Note: the PDK is modified. The flow below ran on ASAP7 with modified .lib files, in which the cells' delays, pin capacitances and power were randomly rescaled. The results are therefore not those of the original ASAP7. The other PDK files (.lef, .gds, wire RC) are unchanged.

==> src/rtl/bundle_issue_scheduler.sv <==
// VLIW bundle issue scheduler: a circular queue of {bundle, index} entries drained
// into an output register once the run cycle counter reaches each bundle's index.
module bundle_issue_scheduler #(
   parameter int DEPTH = 8,
   parameter int NSLOT = 10
) (
   input  logic                  clk,
   input  logic                  rst,
   input  logic                  wr_en,
   input  logic [32*NSLOT-1:0]   wr_bundle,
   input  logic [31:0]           wr_index,
   output logic                  full,
   input  logic                  start,
   output logic                  issue_valid,
   input  logic                  issue_ready,
   output logic [32*NSLOT-1:0]   issue_bundle,
   output logic [NSLOT-1:0]      issue_mask,
   output logic                  issue_late,
   output logic [31:0]           cycle,
   output logic [1:0]            state,
   output logic                  err_order
);

   localparam int AW = (DEPTH > 1) ? $clog2(DEPTH) : 1;
   localparam int BW = 32 * NSLOT;
   localparam logic [AW:0] FULL_CNT = (AW + 1)'(DEPTH);

   typedef enum logic [1:0] {
      IDLE = 2'd0,
      RUN  = 2'd1,
      DONE = 2'd2
   } state_t;

   state_t state_q, state_d;

   logic [BW-1:0]    bundle_mem [DEPTH];
   logic [31:0]      index_mem  [DEPTH];
   logic [AW-1:0]    wr_ptr, rd_ptr;
   logic [AW:0]      count, count_d;
   logic [31:0]      last_index;
   logic             first_wr;

   logic [BW-1:0]    head_bundle;
   logic [31:0]      head_index;
   logic [NSLOT-1:0] head_mask;
   logic             order_ok, push, order_err, pop, valid_d;

   // Handshake: issue_valid/issue_* are held stable until issue_ready=1 while
   // issue_valid=1; issue_ready is ignored while issue_valid=0.
   always_comb begin
      head_bundle = bundle_mem[rd_ptr];
      head_index  = index_mem[rd_ptr];
      order_ok    = first_wr || (wr_index >= last_index);
      push        = wr_en && !full && order_ok;
      order_err   = wr_en && !full && !order_ok;
      pop         = (state_q == RUN) && (count != '0) && (head_index <= cycle)
                    && (!issue_valid || issue_ready);
      valid_d     = pop || (issue_valid && !issue_ready);
      count_d     = count + {{AW{1'b0}}, push} - {{AW{1'b0}}, pop};
   end

   // Mask bit j covers bundle bits [32*j +: 32], i.e. slot NSLOT-1-j.
   always_comb begin
      head_mask = '0;
      for (int j = 0; j < NSLOT; j++) begin
         head_mask[j] = |head_bundle[32*j +: 32];
      end
   end

   always_comb begin
      state_d = state_q;
      case (state_q)
         IDLE: if (start) state_d = RUN;
         RUN:  if ((count_d == '0) && !valid_d) state_d = DONE;
         DONE: if (start) state_d = RUN;
         default: state_d = IDLE;
      endcase
   end

   always_ff @(posedge clk) begin
      if (rst) begin
         state_q      <= IDLE;
         cycle        <= '0;
         wr_ptr       <= '0;
         rd_ptr       <= '0;
         count        <= '0;
         last_index   <= '0;
         first_wr     <= 1'b1;
         err_order    <= 1'b0;
         issue_valid  <= 1'b0;
         issue_bundle <= '0;
         issue_mask   <= '0;
         issue_late   <= 1'b0;
      end else begin
         state_q <= state_d;
         if ((state_q != RUN) && (state_d == RUN)) begin
            cycle <= '0;
         end else if ((state_q == RUN) && (cycle != 32'hFFFF_FFFF)) begin
            cycle <= cycle + 32'd1;
         end
         if (push) begin
            wr_ptr     <= wr_ptr + 1'b1;
            last_index <= wr_index;
            first_wr   <= 1'b0;
         end
         if (order_err) begin
            err_order <= 1'b1;
         end
         if (pop) begin
            rd_ptr       <= rd_ptr + 1'b1;
            issue_bundle <= head_bundle;
            issue_mask   <= head_mask;
            issue_late   <= (cycle > head_index);
         end
         issue_valid <= valid_d;
         count       <= count_d;
      end
   end

   // Storage has no reset; entries only become visible through the pointers.
   always_ff @(posedge clk) begin
      if (!rst && push) begin
         bundle_mem[wr_ptr] <= wr_bundle;
         index_mem[wr_ptr]  <= wr_index;
      end
   end

   assign full  = (count == FULL_CNT);
   assign state = state_q;

endmodule

==> config.mk <==
export PLATFORM = asap7
export DESIGN_NAME = bundle_issue_scheduler
export DESIGN_NICKNAME = d
export VERILOG_FILES = /design/src/rtl/bundle_issue_scheduler.sv
export SDC_FILE = /design/constraint.sdc
export NUM_CORES = 2
export LEC_CHECK = 0
export BC_NLDM_LIB_FILES = /design/modified/asap7sc7p5t_AO_RVT_FF_nldm_211120.lib /design/modified/asap7sc7p5t_INVBUF_RVT_FF_nldm_220122.lib /design/modified/asap7sc7p5t_OA_RVT_FF_nldm_211120.lib /design/modified/asap7sc7p5t_SIMPLE_RVT_FF_nldm_211120.lib /design/modified/asap7sc7p5t_SEQ_RVT_FF_nldm_220123.lib
export CAP_MARGIN = 15
export CORE_MARGIN = 1
export CORE_UTILIZATION = 54
export CORNER = BC
export DETAILED_ROUTE_END_ITERATION = 8
export DONT_BUFFER_PORTS = 1
export GPL_TIMING_DRIVEN = 0
export PLACE_DENSITY = 0.83
export SYNTH_ARGS = -nofsm -noshare
export SYNTH_HDL_FRONTEND = slang
export SYNTH_SLANG_ARGS = --single-unit
export TNS_END_PERCENT = 100
==> constraint.sdc <==
# times in ps, capacitances in fF
create_clock -name clk -period 970 [get_ports clk]
set_clock_uncertainty 20 [all_clocks]
set_input_delay 291 -clock clk [delete_from_list [all_inputs] [get_ports clk]]
set_output_delay 291 -clock clk [all_outputs]
set_load 0.5 [all_outputs]
==> asap7_excerpts/config.mk <==
# From asap7/config.mk (excerpt)
# The design's config.mk overrides what is set with ?=.
export DONT_USE_CELLS          = *x1p*_ASAP7* *xp*_ASAP7*
export DONT_USE_CELLS          += SDF* ICG*
export MIN_ROUTING_LAYER       ?= M2
export MIN_CLK_ROUTING_LAYER   ?= M4
export MAX_ROUTING_LAYER       ?= M7
==> asap7_excerpts/tech.lef <==
# From asap7/lef/asap7_tech_1x_201209.lef (excerpt)
LAYER M2
  TYPE ROUTING ;
  DIRECTION HORIZONTAL ;
  WIDTH 0.018 ;
  PITCH 0.045 0.036 ;
END M2
LAYER M3
  TYPE ROUTING ;
  DIRECTION VERTICAL ;
  PITCH 0.036 ;
  WIDTH 0.018 ;
END M3
LAYER M4
  TYPE ROUTING ;
  DIRECTION HORIZONTAL ;
  PITCH 0.048 ;
  WIDTH 0.024 ;
END M4
LAYER M5
  TYPE ROUTING ;
  DIRECTION VERTICAL ;
  PITCH 0.048 ;
  WIDTH 0.024 ;
END M5
LAYER M6
  TYPE ROUTING ;
  DIRECTION HORIZONTAL ;
  PITCH 0.064 ;
  WIDTH 0.032 ;
END M6
LAYER M7
  TYPE ROUTING ;
  DIRECTION VERTICAL ;
  PITCH 0.064 ;
  WIDTH 0.032 ;
  TYPE ROUTING ;
  DIRECTION VERTICAL ;
END M7
# From asap7/lef/asap7sc7p5t_28_R_1x_220121a.lef (excerpt)
SITE asap7sc7p5t
  CLASS CORE ;
  SIZE 0.054 BY 0.270 ;
END asap7sc7p5t
==> asap7_excerpts/setRC.tcl <==
# From asap7/setRC.tcl (excerpt)
# kohm/um and fF/um, for estimates until the routed wires are extracted.
set_layer_rc -layer M2 -resistance 4.62311E-02 -capacitance 1.84542E-01
set_layer_rc -layer M3 -resistance 3.63251E-02 -capacitance 1.53955E-01
set_layer_rc -layer M4 -resistance 2.03083E-02 -capacitance 1.89434E-01
set_layer_rc -layer M5 -resistance 1.93005E-02 -capacitance 1.71593E-01
set_layer_rc -layer M6 -resistance 1.18619E-02 -capacitance 1.76146E-01
set_layer_rc -layer M7 -resistance 1.25311E-02 -capacitance 1.47030E-01
set_wire_rc -signal -resistance 3.23151E-02 -capacitance 1.73323E-01
set_wire_rc -clock -resistance 5.13971E-02 -capacitance 1.44549E-01
==> asap7_excerpts/modified/cells.lib <==
/* modified .lib: these are not the original PDK's values */
/* Excerpt of the modified library that the flow read. Cells: for some kinds of gate, the type with
   the most instances after synthesis. It also covers part of the worst setup path after layout.
   Some of that path's arcs have their delay table, with only the index points near the path's slews
   and loads. Further tables are examples, with their first few index points only. All files have
   the units and conditions of the first. Everything else is left out. */
/* /design/modified/asap7sc7p5t_AO_RVT_FF_nldm_211120.lib (modified) */
library (asap7sc7p5t_AO_RVT_FF_nldm_211120) {
  delay_model : table_lookup;
  capacitive_load_unit (1,ff);
  leakage_power_unit : "1pW";
  time_unit : "1ps";
  voltage_unit : "1V";
  nom_voltage : 0.77;
  lu_table_template (delay_template_7x7_x1) {
    variable_1 : input_net_transition;
    variable_2 : total_output_net_capacitance;
  }
  power_lut_template (power_template_7x7_x1) {
    variable_1 : input_transition_time;
    variable_2 : total_output_net_capacitance;
  }
  cell (AO21x1_ASAP7_75t_R) {
    area : 0.08748;
    leakage_power () {
      value : 77.0942;
    }
    pin (Y) {
      direction : output;
      function : "(A1 * A2) + (B)";
      timing () {
        related_pin : "A1";
        timing_sense : positive_unate;
        timing_type : combinational;
        cell_fall (delay_template_7x7_x1) {
          index_1 ("80, 160, 320");
          index_2 ("0.72, 1.44, 2.88");
          values ( \
            "37.8134, 40.9519, 45.9849", \
            "49.4406, 52.8009, 58.1882", \
            "67.2919, 70.9981, 76.8381" \
          );
        }
      }
      internal_power () {
        related_pin : "B";
        when : "(!A1 * !A2)";
        rise_power (power_template_7x7_x1) {
          index_1 ("5, 10");
          index_2 ("0.72, 1.44");
          values ( \
            "0.105879, 0.11086", \
            "0.100795, 0.104893" \
          );
        }
      }
    }
    pin (A1) {
      direction : input;
      capacitance : 0.73781;
    }
    pin (A2) {
      direction : input;
      capacitance : 0.754666;
    }
    pin (B) {
      direction : input;
      capacitance : 0.755011;
    }
  }
}
/* /design/modified/asap7sc7p5t_INVBUF_RVT_FF_nldm_220122.lib (modified) */
library (asap7sc7p5t_INVBUF_RVT_FF_nldm_211120) {
  lu_table_template (delay_template_7x7_x1) {
    variable_1 : input_net_transition;
    variable_2 : total_output_net_capacitance;
  }
  cell (BUFx2_ASAP7_75t_R) {
    area : 0.0729;
    leakage_power () {
      value : 55.6663;
    }
    pin (Y) {
      direction : output;
      function : "A";
    }
    pin (A) {
      direction : input;
      capacitance : 0.542419;
    }
  }
  cell (BUFx6f_ASAP7_75t_R) {
    area : 0.1458;
    pin (Y) {
      direction : output;
      function : "A";
      timing () {
        related_pin : "A";
        timing_sense : positive_unate;
        timing_type : combinational;
        cell_fall (delay_template_7x7_x1) {
          index_1 ("10, 20");
          index_2 ("2.88, 5.76, 11.52, 23.04");
          values ( \
            "15.6372, 17.5314, 20.7616, 26.4386", \
            "19.2355, 21.1591, 24.3301, 30.0039" \
          );
        }
      }
    }
    pin (A) {
      direction : input;
      capacitance : 1.25317;
    }
  }
  cell (INVx1_ASAP7_75t_R) {
    area : 0.04374;
    leakage_power () {
      value : 23.1575;
    }
    pin (Y) {
      direction : output;
      function : "!A";
      timing () {
        related_pin : "A";
        timing_sense : negative_unate;
        timing_type : combinational;
        cell_rise (delay_template_7x7_x1) {
          index_1 ("5, 10, 20");
          index_2 ("0.72, 1.44, 2.88");
          values ( \
            "6.53804, 9.02404, 13.892", \
            "8.3986, 11.141, 15.987", \
            "11.0317, 14.6743, 20.4144" \
          );
        }
      }
    }
    pin (A) {
      direction : input;
      capacitance : 0.546973;
    }
  }
}
/* /design/modified/asap7sc7p5t_OA_RVT_FF_nldm_211120.lib (modified) */
library (asap7sc7p5t_OA_RVT_FF_nldm_211120) {
  lu_table_template (delay_template_7x7_x1) {
    variable_1 : input_net_transition;
    variable_2 : total_output_net_capacitance;
  }
  power_lut_template (power_template_7x7_x1) {
    variable_1 : input_transition_time;
    variable_2 : total_output_net_capacitance;
  }
  cell (OA211x2_ASAP7_75t_R) {
    area : 0.11664;
    leakage_power () {
      value : 90.0934;
    }
    pin (Y) {
      direction : output;
      function : "(A1 * B * C) + (A2 * B * C)";
      internal_power () {
        related_pin : "C";
        when : "(!A1 * A2 * B)";
        rise_power (power_template_7x7_x1) {
          index_1 ("5, 10");
          index_2 ("1.44, 2.88, 5.76");
          values ( \
            "0.16931, 0.173736, 0.180548", \
            "0.16774, 0.172016, 0.178887" \
          );
        }
      }
    }
    pin (A1) {
      direction : input;
      capacitance : 0.443756;
    }
    pin (A2) {
      direction : input;
      capacitance : 0.467744;
    }
    pin (B) {
      direction : input;
      capacitance : 0.358354;
    }
    pin (C) {
      direction : input;
      capacitance : 0.366754;
    }
  }
  cell (OA21x2_ASAP7_75t_R) {
    area : 0.10206;
    pin (Y) {
      direction : output;
      function : "(A1 * B) + (A2 * B)";
      timing () {
        related_pin : "A2";
        timing_sense : positive_unate;
        timing_type : combinational;
        cell_fall (delay_template_7x7_x1) {
          index_1 ("20, 40");
          index_2 ("1.44, 2.88");
          values ( \
            "18.0946, 20.1736", \
            "22.0816, 24.2471" \
          );
        }
      }
    }
    pin (A1) {
      direction : input;
      capacitance : 0.507053;
    }
    pin (A2) {
      direction : input;
      capacitance : 0.531762;
    }
    pin (B) {
      direction : input;
      capacitance : 0.521783;
    }
  }
}
/* /design/modified/asap7sc7p5t_SIMPLE_RVT_FF_nldm_211120.lib (modified) */
library (asap7sc7p5t_SIMPLE_RVT_FF_nldm_250407) {
  lu_table_template (delay_template_7x7) {
    variable_1 : input_net_transition;
    variable_2 : total_output_net_capacitance;
  }
  cell (AND2x2_ASAP7_75t_R) {
    area : 0.08748;
    cell_leakage_power : 56.6615;
    leakage_power () {
      value : 56.6615;
    }
    pin (Y) {
      direction : output;
      function : "(A * B)";
      timing () {
        related_pin : "A";
        timing_sense : positive_unate;
        timing_type : combinational;
        cell_rise (delay_template_7x7) {
          index_1 ("5, 10, 20");
          index_2 ("1.44, 2.88");
          values ( \
            "12.9006, 15.1096", \
            "13.7617, 15.9686", \
            "15.2984, 17.517" \
          );
        }
      }
    }
    pin (A) {
      direction : input;
      capacitance : 0.582493;
    }
    pin (B) {
      direction : input;
      capacitance : 0.594321;
    }
  }
  cell (MAJx2_ASAP7_75t_R) {
    area : 0.13122;
    cell_leakage_power : 121.792;
    leakage_power () {
      value : 121.792;
    }
    pin (Y) {
      direction : output;
      function : "(A * B) + (A * C) + (B * C)";
      timing () {
        related_pin : "A";
        timing_sense : positive_unate;
        timing_type : combinational;
        cell_rise (delay_template_7x7) {
          index_1 ("5, 10, 20");
          index_2 ("1.44, 2.88, 5.76");
          values ( \
            "12.5593, 14.5024, 17.8265", \
            "13.6509, 15.591, 18.907", \
            "15.8102, 17.7445, 21.0527" \
          );
        }
      }
    }
    pin (A) {
      direction : input;
      capacitance : 0.778905;
    }
    pin (B) {
      direction : input;
      capacitance : 1.47583;
    }
    pin (C) {
      direction : input;
      capacitance : 1.27093;
    }
  }
  cell (NAND2x1_ASAP7_75t_R) {
    area : 0.08748;
    cell_leakage_power : 42.3532;
    leakage_power () {
      value : 42.3532;
    }
    pin (Y) {
      direction : output;
      function : "(!A) + (!B)";
      timing () {
        related_pin : "A";
        timing_sense : negative_unate;
        timing_type : combinational;
        cell_rise (delay_template_7x7) {
          index_1 ("5, 10");
          index_2 ("0.72, 1.44, 2.88");
          values ( \
            "6.1264, 7.70819, 10.7829", \
            "7.42124, 9.01248, 12.1082" \
          );
        }
      }
    }
    pin (A) {
      direction : input;
      capacitance : 1.20846;
    }
    pin (B) {
      direction : input;
      capacitance : 1.21022;
    }
  }
  cell (NOR2x1_ASAP7_75t_R) {
    area : 0.08748;
    cell_leakage_power : 38.5332;
    leakage_power () {
      value : 38.5332;
    }
    pin (Y) {
      direction : output;
      function : "(!A * !B)";
      timing () {
        related_pin : "A";
        timing_sense : negative_unate;
        timing_type : combinational;
        cell_rise (delay_template_7x7) {
          index_1 ("5, 10, 20");
          index_2 ("0.72, 1.44");
          values ( \
            "6.17799, 7.89804", \
            "7.28769, 9.06264", \
            "8.71734, 10.8336" \
          );
        }
      }
    }
    pin (A) {
      direction : input;
      capacitance : 1.25286;
    }
    pin (B) {
      direction : input;
      capacitance : 1.26982;
    }
  }
  cell (OR3x1_ASAP7_75t_R) {
    area : 0.08748;
    cell_leakage_power : 33.4911;
    leakage_power () {
      value : 33.4911;
    }
    pin (Y) {
      direction : output;
      function : "(A) + (B) + (C)";
    }
    pin (A) {
      direction : input;
      capacitance : 0.614473;
    }
    pin (B) {
      direction : input;
      capacitance : 0.576396;
    }
    pin (C) {
      direction : input;
      capacitance : 0.607492;
    }
  }
  cell (OR4x1_ASAP7_75t_R) {
    area : 0.10206;
    pin (Y) {
      direction : output;
      function : "(A) + (B) + (C) + (D)";
      timing () {
        related_pin : "A";
        timing_sense : positive_unate;
        timing_type : combinational;
        cell_fall (delay_template_7x7) {
          index_1 ("20, 40");
          index_2 ("5.76, 11.52, 23.04");
          values ( \
            "54.0384, 72.6795, 108.235", \
            "60.8395, 79.5098, 115.096" \
          );
        }
      }
    }
    pin (A) {
      direction : input;
      capacitance : 0.617514;
    }
    pin (B) {
      direction : input;
      capacitance : 0.576826;
    }
    pin (C) {
      direction : input;
      capacitance : 0.575594;
    }
    pin (D) {
      direction : input;
      capacitance : 0.592616;
    }
  }
  cell (XNOR2x2_ASAP7_75t_R) {
    area : 0.16038;
    cell_leakage_power : 67.9206;
    leakage_power () {
      value : 67.9206;
    }
    pin (Y) {
      direction : output;
      function : "(A * B) + (!A * !B)";
      timing () {
        related_pin : "A";
        timing_sense : non_unate;
        timing_type : combinational;
        cell_rise (delay_template_7x7) {
          index_1 ("5, 10");
          index_2 ("1.44, 2.88, 5.76");
          values ( \
            "19.4912, 21.6225, 25.4491", \
            "20.5773, 22.7137, 26.5364" \
          );
        }
      }
    }
    pin (A) {
      direction : input;
      capacitance : 1.09306;
    }
    pin (B) {
      direction : input;
      capacitance : 1.02448;
    }
  }
}
/* /design/modified/asap7sc7p5t_SEQ_RVT_FF_nldm_220123.lib (modified) */
library (asap7sc7p5t_SEQ_RVT_FF_nldm_220123) {
  lu_table_template (delay_template_7x7) {
    variable_1 : input_net_transition;
    variable_2 : total_output_net_capacitance;
  }
  power_lut_template (passive_power_template_7x1) {
    variable_1 : input_transition_time;
  }
  cell (DFFHQNx1_ASAP7_75t_R) {
    area : 0.2916;
    leakage_power () {
      value : 110.01;
    }
    pin (QN) {
      direction : output;
      function : "IQN";
      timing () {
        related_pin : "CLK";
        timing_sense : non_unate;
        timing_type : rising_edge;
        cell_fall (delay_template_7x7) {
          index_1 ("10, 20, 40");
          index_2 ("1.44, 2.88, 5.76");
          values ( \
            "36.9439, 42.664, 51.4345", \
            "39.6328, 45.3469, 54.1201", \
            "43.5148, 49.2276, 58.0006" \
          );
        }
      }
    }
    pin (CLK) {
      direction : input;
      capacitance : 0.51679;
      internal_power () {
        when : "(!D * !QN)";
        fall_power (passive_power_template_7x1) {
          index_1 ("5, 10");
          values ( \
            "0.59125, 0.586477" \
          );
        }
      }
    }
    pin (D) {
      direction : input;
      capacitance : 0.615136;
    }
    ff (IQN,IQNN) {
      clocked_on : "CLK";
      next_state : "!D";
    }
  }
}
Results with the modified .lib:
# Word-level counts from Yosys, hierarchy flattened
# Memory sizes are Yosys's and may differ from the RTL's. A register that Yosys moved wholly into a read port is not among the register bits.
# Index checks and enable logic that the tools add are counted.
totals:
  elab_cells: 72
  n_memories: 2
  ramBits: 2816
  out_inout_bits: 368
  reg_bits: 410
op_classes:
  n_mux: 9
  n_lt_le_gt_ge: 3
  reduce_logical: 35
  eq_ne: 6
  add_sub_neg: 5
memory_table:
  columns: ["memory", "depth", "word_bits", "read_ports", "rd_clocked_by_memory_dff", "write_ports", "line", "text"]
  rows:
  - ["bundle_mem", 8, 320, 1, 1, 1, "36", "logic [BW-1:0] bundle_mem [DEPTH];"]
  - ["index_mem", 8, 32, 1, 1, 1, "37", "logic [31:0] index_mem [DEPTH];"]
ops:
  columns: ["op", "n"]
  rows:
  - ["32-bit OR reduction", 10]
  - ["32-bit by 1-bit adder with 32-bit output, second input constant", 1]
  - ["32-bit >= comparator", 1]
  - ["32-bit greater-than comparator", 1]
  - ["32-bit less-or-equal comparator", 1]
  - ["32-bit != test, second input constant", 1]
  - ["3-bit two-way mux", 4]
  - ["1-bit logical AND", 11]
  - ["3-bit by 1-bit adder with 3-bit output, second input constant", 2]
  - ["1-bit logical NOT", 6]
  - ["4-bit by 1-bit adder with 4-bit output", 1]
  - ["2-bit by 1-bit equality test with 1-bit output, second input constant", 2]
  - ["4-bit equality test, second input constant", 1]
  - ["4-bit logical NOT", 1]
  - ["2-bit two-way mux", 2]
  - ["2-bit case mux with 2 select lines", 1]
  - ["4-bit nonzero test", 1]
  - ["2-bit OR reduction", 2]
  - ["4-bit by 1-bit subtractor with 4-bit output", 1]
  - ["1-bit logical OR", 3]
  - ["2-bit equality test, second input constant", 1]
  - ["2-bit logical NOT", 1]
  - ["1-bit two-way mux", 2]
  - ["2-bit by 1-bit != test with 1-bit output, second input constant", 1]

# Depth between registers and ports, before layout
depth:
  depth_word: 13
  depth_mapped: 25
  ltp_nobuf: 18

# Worst setup path after synthesis
# Ideal clock, no wire load.
synth_path:
  path_type: "in2reg"
  start: "input port wr_index[1]"
  end: "register state_q[0], in the netlist state[0]"
  setup_ps: 11.2
  path_slack_ps: 213.3
  n_path_buf: 3
  stages: 20
  required_time_ps: 938.8
  t_arrival_ps: 725.5
  cell_sequence: "BUFx2 > OA22x2 > OR2x2 > AO21x1 > AO222x2 > AO21x1 > AOI21x1 > OA21x2 > OR2x2 > BUFx2 > BUFx2 > XNOR2x2 > OR2x2 > FAx1 > XNOR2x2 > XNOR2x2 > NOR2x1 > AND5x1 > NAND2x1 > AO33x2"
synth_via:
  elab_chain_cells: 9
synth_rtl:
  columns: ["item", "line", "text"]
  rows:
  - ["start: declaration", "11", "input logic [31:0] wr_index,"]
  - ["32-bit >= comparator", "53", "order_ok = first_wr || (wr_index >= last_index);"]
  - ["1-bit logical OR", "53", null]
  - ["1-bit logical AND", "54", "push = wr_en && !full && order_ok;"]
  - ["4-bit by 1-bit adder with 4-bit output", "59", "count_d = count + {{AW{1'b0}}, push} - {{AW{1'b0}}, pop};"]
  - ["4-bit by 1-bit subtractor with 4-bit output", "59", null]
  - ["4-bit logical NOT", "74", "RUN: if ((count_d == '0) && !valid_d) state_d = DONE;"]
  - ["1-bit logical AND", "74", null]
  - ["2-bit two-way mux", "74", null]
  - ["2-bit case mux with 2 select lines", "72", "case (state_q)"]
  - ["end signal: assignment", "95", "state_q <= state_d;"]
  - ["end: declaration", "34", "state_t state_q, state_d;"]
# No other way between the ends.
# A chain may end at the register's enable or synchronous reset.

# Cells and area after synthesis, for the excerpt's cell types
synth_cells_by_type:
  columns: ["lib_cell", "n", "area_um2"]
  rows:
  - ["DFFHQNx1", 3229, 941.576]
  - ["AO21x1", 3141, 274.775]
  - ["BUFx2", 1939, 141.353]
  - ["NOR2x1", 1784, 156.064]
  - ["NAND2x1", 1537, 134.457]
  - ["INVx1", 1421, 62.155]
  - ["OA211x2", 1397, 162.946]
  - ["AND2x2", 1053, 92.116]
  - ["OR3x1", 376, 32.892]
  - ["OA21x2", 375, 38.272]
  - ["OR4x1", 72, 7.348]
  - ["XNOR2x2", 18, 2.887]
  - ["MAJx2", 7, 0.919]
  - ["BUFx6f", 6, 0.875]
  - ["other types (30)", 979, 103.985]
  - ["all cells", 17334, 2152.620]

# Worst setup path after layout, arc by arc
# Loads are pin plus wire capacitance. Wire resistance can move a delay away from a plain table lookup.
layout_launch:
  path_type: "reg2reg"
  launch_clk_at_ps: 123.2
layout_path_arcs:
  columns: ["lib_cell", "arc", "edge_in_out", "input_wire_delay_ps", "input_transition_ps", "load_fF", "cell_delay_ps", "t_out_ps"]
  rows:
  - ["DFFHQNx1", "CLK->QN", "rise->fall", 0.0, 15.8, 1.55, 38.9, 162.0]
  - ["BUFx6f", "A->Y", "fall->fall", 0.2, 17.9, 9.23, 21.9, 184.1]
  - ["BUFx3", "A->Y", "fall->fall", 0.7, 14.4, 13.44, 28.8, 213.6]
  - ["BUFx3", "A->Y", "fall->fall", 0.7, 32.2, 16.64, 35.8, 250.1]
  - ["BUFx3", "A->Y", "fall->fall", 2.0, 41.0, 19.14, 40.5, 292.6]
  - ["BUFx2", "A->Y", "fall->fall", 6.3, 49.1, 6.18, 36.4, 335.2]
  - ["BUFx2", "A->Y", "fall->fall", 0.4, 23.4, 28.54, 56.9, 392.5]
  - ["BUFx2", "A->Y", "fall->fall", 3.5, 95.2, 22.82, 62.7, 458.7]
  - ["BUFx2", "A->Y", "fall->fall", 15.6, 90.6, 31.20, 71.3, 545.6]
  - ["BUFx2", "A->Y", "fall->fall", 12.2, 111.5, 35.87, 81.8, 639.7]
  - ["AO21x1", "A1->Y", "fall->fall", 11.3, 124.3, 2.27, 50.4, 701.4]
  - ["OA21x2", "A2->Y", "fall->fall", 0.5, 22.1, 2.01, 19.2, 721.1]
  - ["OR5x1", "A->Y", "fall->fall", 0.4, 10.8, 1.80, 40.1, 761.7]
  - ["OR4x1", "A->Y", "fall->fall", 0.4, 23.2, 7.38, 57.7, 819.7]
  - ["OA211x2", "A2->Y", "fall->fall", 6.2, 63.5, 0.56, 30.1, 856.0]
  - ["BUFx2", "A->Y", "fall->fall", 0.0, 8.0, 0.77, 15.6, 871.6]
layout_capture:
  t_arrival_ps: 871.7
  required_time_ps: 1076.4
  path_slack_ps: 204.7

Results with the modified .lib:
==> reports/results.tsv <==
metric	value	unit
critical path depth	15	
asr flop ratio synth	0	%
flip-flop and latch area	941.6	um2
first-pass GRT wire length	119500	um
Post-Syn Area	2153	um2
Fillers	19200	
leakage power	1154	nW
most area-hungry cell type in the Yosys netlist	DFFHQNx1	
Horiz. Die Dim	65.14	um
die area	4243	um2
commonest non-fill, non-tap cell in the layout	DFFHQNx1	
Residual DRC	0	
M3 Track Usage GR	42.79	%
Simple-Gate Fraction of Synth Area	21.67	%
Syn. warnings	1	
drt total wl	95220	um
fin nets	17870	
Tot GR Track Use	25.43	%
HP Class	reg2reg	
Tmin final	765.3	ps
I/O pin total	725	
via count	184200	
Synth top area share	43.74	%
pin slew with the least headroom to its limit	176.3	ps
Mean Syn Cell Area	0.1242	um2
multi-input combinational cell area	999.9	um2
worst slack, placed	167.9	ps
Setup WS post-layout	204.7	ps
area grow syn2layout	5.178	%
core region area	3968	um2
crit end category	flop	
Min Hold Slack	12.19	ps
M4 usage in global routing	23.57	%
TritonCTS clock tree	built	
Clock Latency Late Sink	134	ps
Top Usage Layer GRT	M2	
Final period util	78.89	%
TritonCTS buffer count	172	
setup slack, reg-to-reg	205	ps
FP Rows	233	
max-cap viol count	0	
routability congestion estimate	0.7349	
Util after Layout	57.06	%
DR WL M3	36880	um
CP top delay family	buffers and inverters	
Syn Inst Count	17330	
post-synthesis sequential area ratio	43.74	%
Main synth FF type	DFFHQNx1	
syn nets	17690	
setup TNS	0	ps
CP cell instances	BUFx6f -> BUFx3 -> BUFx3 -> BUFx3 -> BUFx2 -> BUFx2 -> BUFx2 -> BUFx2 -> BUFx2 -> AO21x1 -> OA21x2 -> OR5x1 -> OR4x1 -> OA211x2 -> BUFx2	
Port Buffers	0	
Initial DRC Count	6148	
worst-case clock buffer depth	4	
Ant. Diodes	0	
CP required	1076	ps
final hold violations	0	
worst rel slew slack	44.91	%
most frequent cells in the layout	DFFHQNx1 (3229), AO21x1 (3141), BUFx2 (1973), NOR2x1 (1784), NAND2x1 (1537)	
Worst Setup EP	issue_mask[2]$_SDFFE_PP0P_	
CP startpoint kind	flop	
Max Fclk	1307	MHz
synth top area cells	DFFHQNx1 (44%), AO21x1 (13%), OA211x2 (7.6%), NOR2x1 (7.2%), BUFx2 (6.6%)	
share of layout cells above drive strength 1	31.65	%
xor and xnor fraction of the mapped netlist area	0.2242	%
WP data arrival	872	ps
worst stage delay on the critical path	82	ps
critical path's slowest cell	BUFx2	
routed wl M4	25600	um
Crit path buffers/inverters	10	
Slew Viols, Final	0	
Worst path most repeated cell	BUFx2	
RR Endpoint	issue_mask[2]$_SDFFE_PP0P_	
Setup Viol. Count Final	0	
fraction of the mapped netlist area in compound gates	24.50	%
DPL Wire Length	63890	um
Root Buffer	BUFx16f	
global routing usage on M2	44.58	%
register clock-pin slew on the reported worst setup and hold paths	19	ps
setup bufs post-CTS	0	
largest family of logic cells by synthesized area	compound AO/OA/AOI/OAI gates	
Clock Sinks	3229	
Starting Density	54.25	%
vias in the first global route	141800	
Power Density	6178	nW/um2
R2R depth	15	
# H-tree levels	4	
ANT nets after route	0	
Yosys cell types	44	
post-synthesis adder-cell area fraction	0.05215	%
worst ir drop on vdd	0.003480	V
# resized after CTS	0	
drt first pass iters	7	
largest net degree at the start of global routing	26	
Die Height	65.14	um
grt total ovfl	0	
WL per Instance	5.190	um
critical path type	reg2reg	
RSZ-0062 raised after global routing	false	
via/cell ratio	10.04	
Worst Path Max Fanout	10	
DRT M2 WL	20120	um
status	finished, final reports clean	
# hold bufs at CTS	0	
synthesis-stage register bit count	3229	
## per-layer routing
| metal | part of all wire (%) | up-vias |
|---|---|---|
| M1 | - | 56670 |
| M2 | 21 | 93030 |
| M3 | 39 | 26340 |
| M4 | 27 | 6738 |
| M5 | 11 | 1304 |
| M6 | 1.6 | 93 |
| M7 | 0.27 | - |
## synth_stat cells (23+ instances only)
cell type / count
INVx1: 1421
BUFx3: 73
AO33x2: 23
OR5x1: 55
OR4x1: 72
OAI21x1: 341
OA21x2: 375
NAND2x1: 1537
NOR2x1: 1784
AND2x2: 1053
OA211x2: 1397
AO21x1: 3141
BUFx2: 1939
OR3x1: 376
AND3x1: 44
OR2x2: 348
DFFHQNx1: 3229
## state kept, by name (all words and copies together), names as in the netlist, named ones only
signal / flops
err_order: 1
issue_mask: 10
index_mem: 256
cycle: 32
rd_ptr: 3
first_wr: 1
issue_bundle: 320
count: 4
state: 2
last_index: 32
bundle_mem: 2560
wr_ptr: 3
issue_late: 1
issue_valid: 1
## worst register-to-register path, stage by stage (launching register included)
cell	delay (ps)
DFFHQNx1	39
BUFx6f	22
BUFx3	30
BUFx3	37
BUFx3	43
BUFx2	43
BUFx2	57
BUFx2	66
BUFx2	87
BUFx2	94
AO21x1	62
OA21x2	20
OR5x1	41
OR4x1	58
OA211x2	36
BUFx2	16
## how the worst min path moves through the flow
| stage | start | end | slack (ps) | cells after the start |
|---|---|---|---|---|
| detailed placement | first_wr$_SDFFE_PP1P_ | first_wr$_SDFFE_PP1P_ | 12 | 1 |
| global placement | first_wr$_SDFFE_PP1P_ | first_wr$_SDFFE_PP1P_ | 12 | 1 |
| finish | first_wr$_SDFFE_PP1P_ | first_wr$_SDFFE_PP1P_ | 12 | 1 |
| CTS | first_wr$_SDFFE_PP1P_ | first_wr$_SDFFE_PP1P_ | 12 | 1 |
| global route | first_wr$_SDFFE_PP1P_ | first_wr$_SDFFE_PP1P_ | 13 | 1 |
| floorplan | first_wr$_SDFFE_PP1P_ | first_wr$_SDFFE_PP1P_ | 11 | 1 |
## metrics by stage
stage | instances | instance area, um2 | power, W
final | 18350 | 2264 | 0.01399
after CTS | 18350 | 2264 | 0.01379
after global routing | 18350 | 2264 | 0.01413
after floorplan | 17330 | 2153 | 0.008785
after global placement | 18040 | 2173 | 0.009104
after detailed placement | 18040 | 2173 | 0.009151
## power breakdown
group | internal [W] | leakage [nW] | switching, W
Combinational | 0.00166 | 744 | 0.00137
Clock | 0.00295 | 57.1 | 0.00192
Sequential | 0.00538 | 353 | 0.000701
## layout make-up
type                            count  share of cell area (%)
Clock inverter                     67                  0.3935
Multi-Input combinational cell  10660                   44.17
Sequential cell                  3229                   41.59
Inverter                         1422                   2.750
Tap cell                          701                  0.9028
Clock buffer                      247                   3.627
Buffer                           2020                   6.574
## cell families (layout without fill, tap and decap cells)
kind of cell,Yosys count,in the layout
flip-flops,3229,3229
AO/OA/AOI/OAI,5335,5335
XOR/XNOR,30,30
adder cells (fa/ha/maj),8,8
AND/OR/NAND/NOR,5290,5290
buffers and inverters,3442,3756
Power figures use the tool's default switching activity.
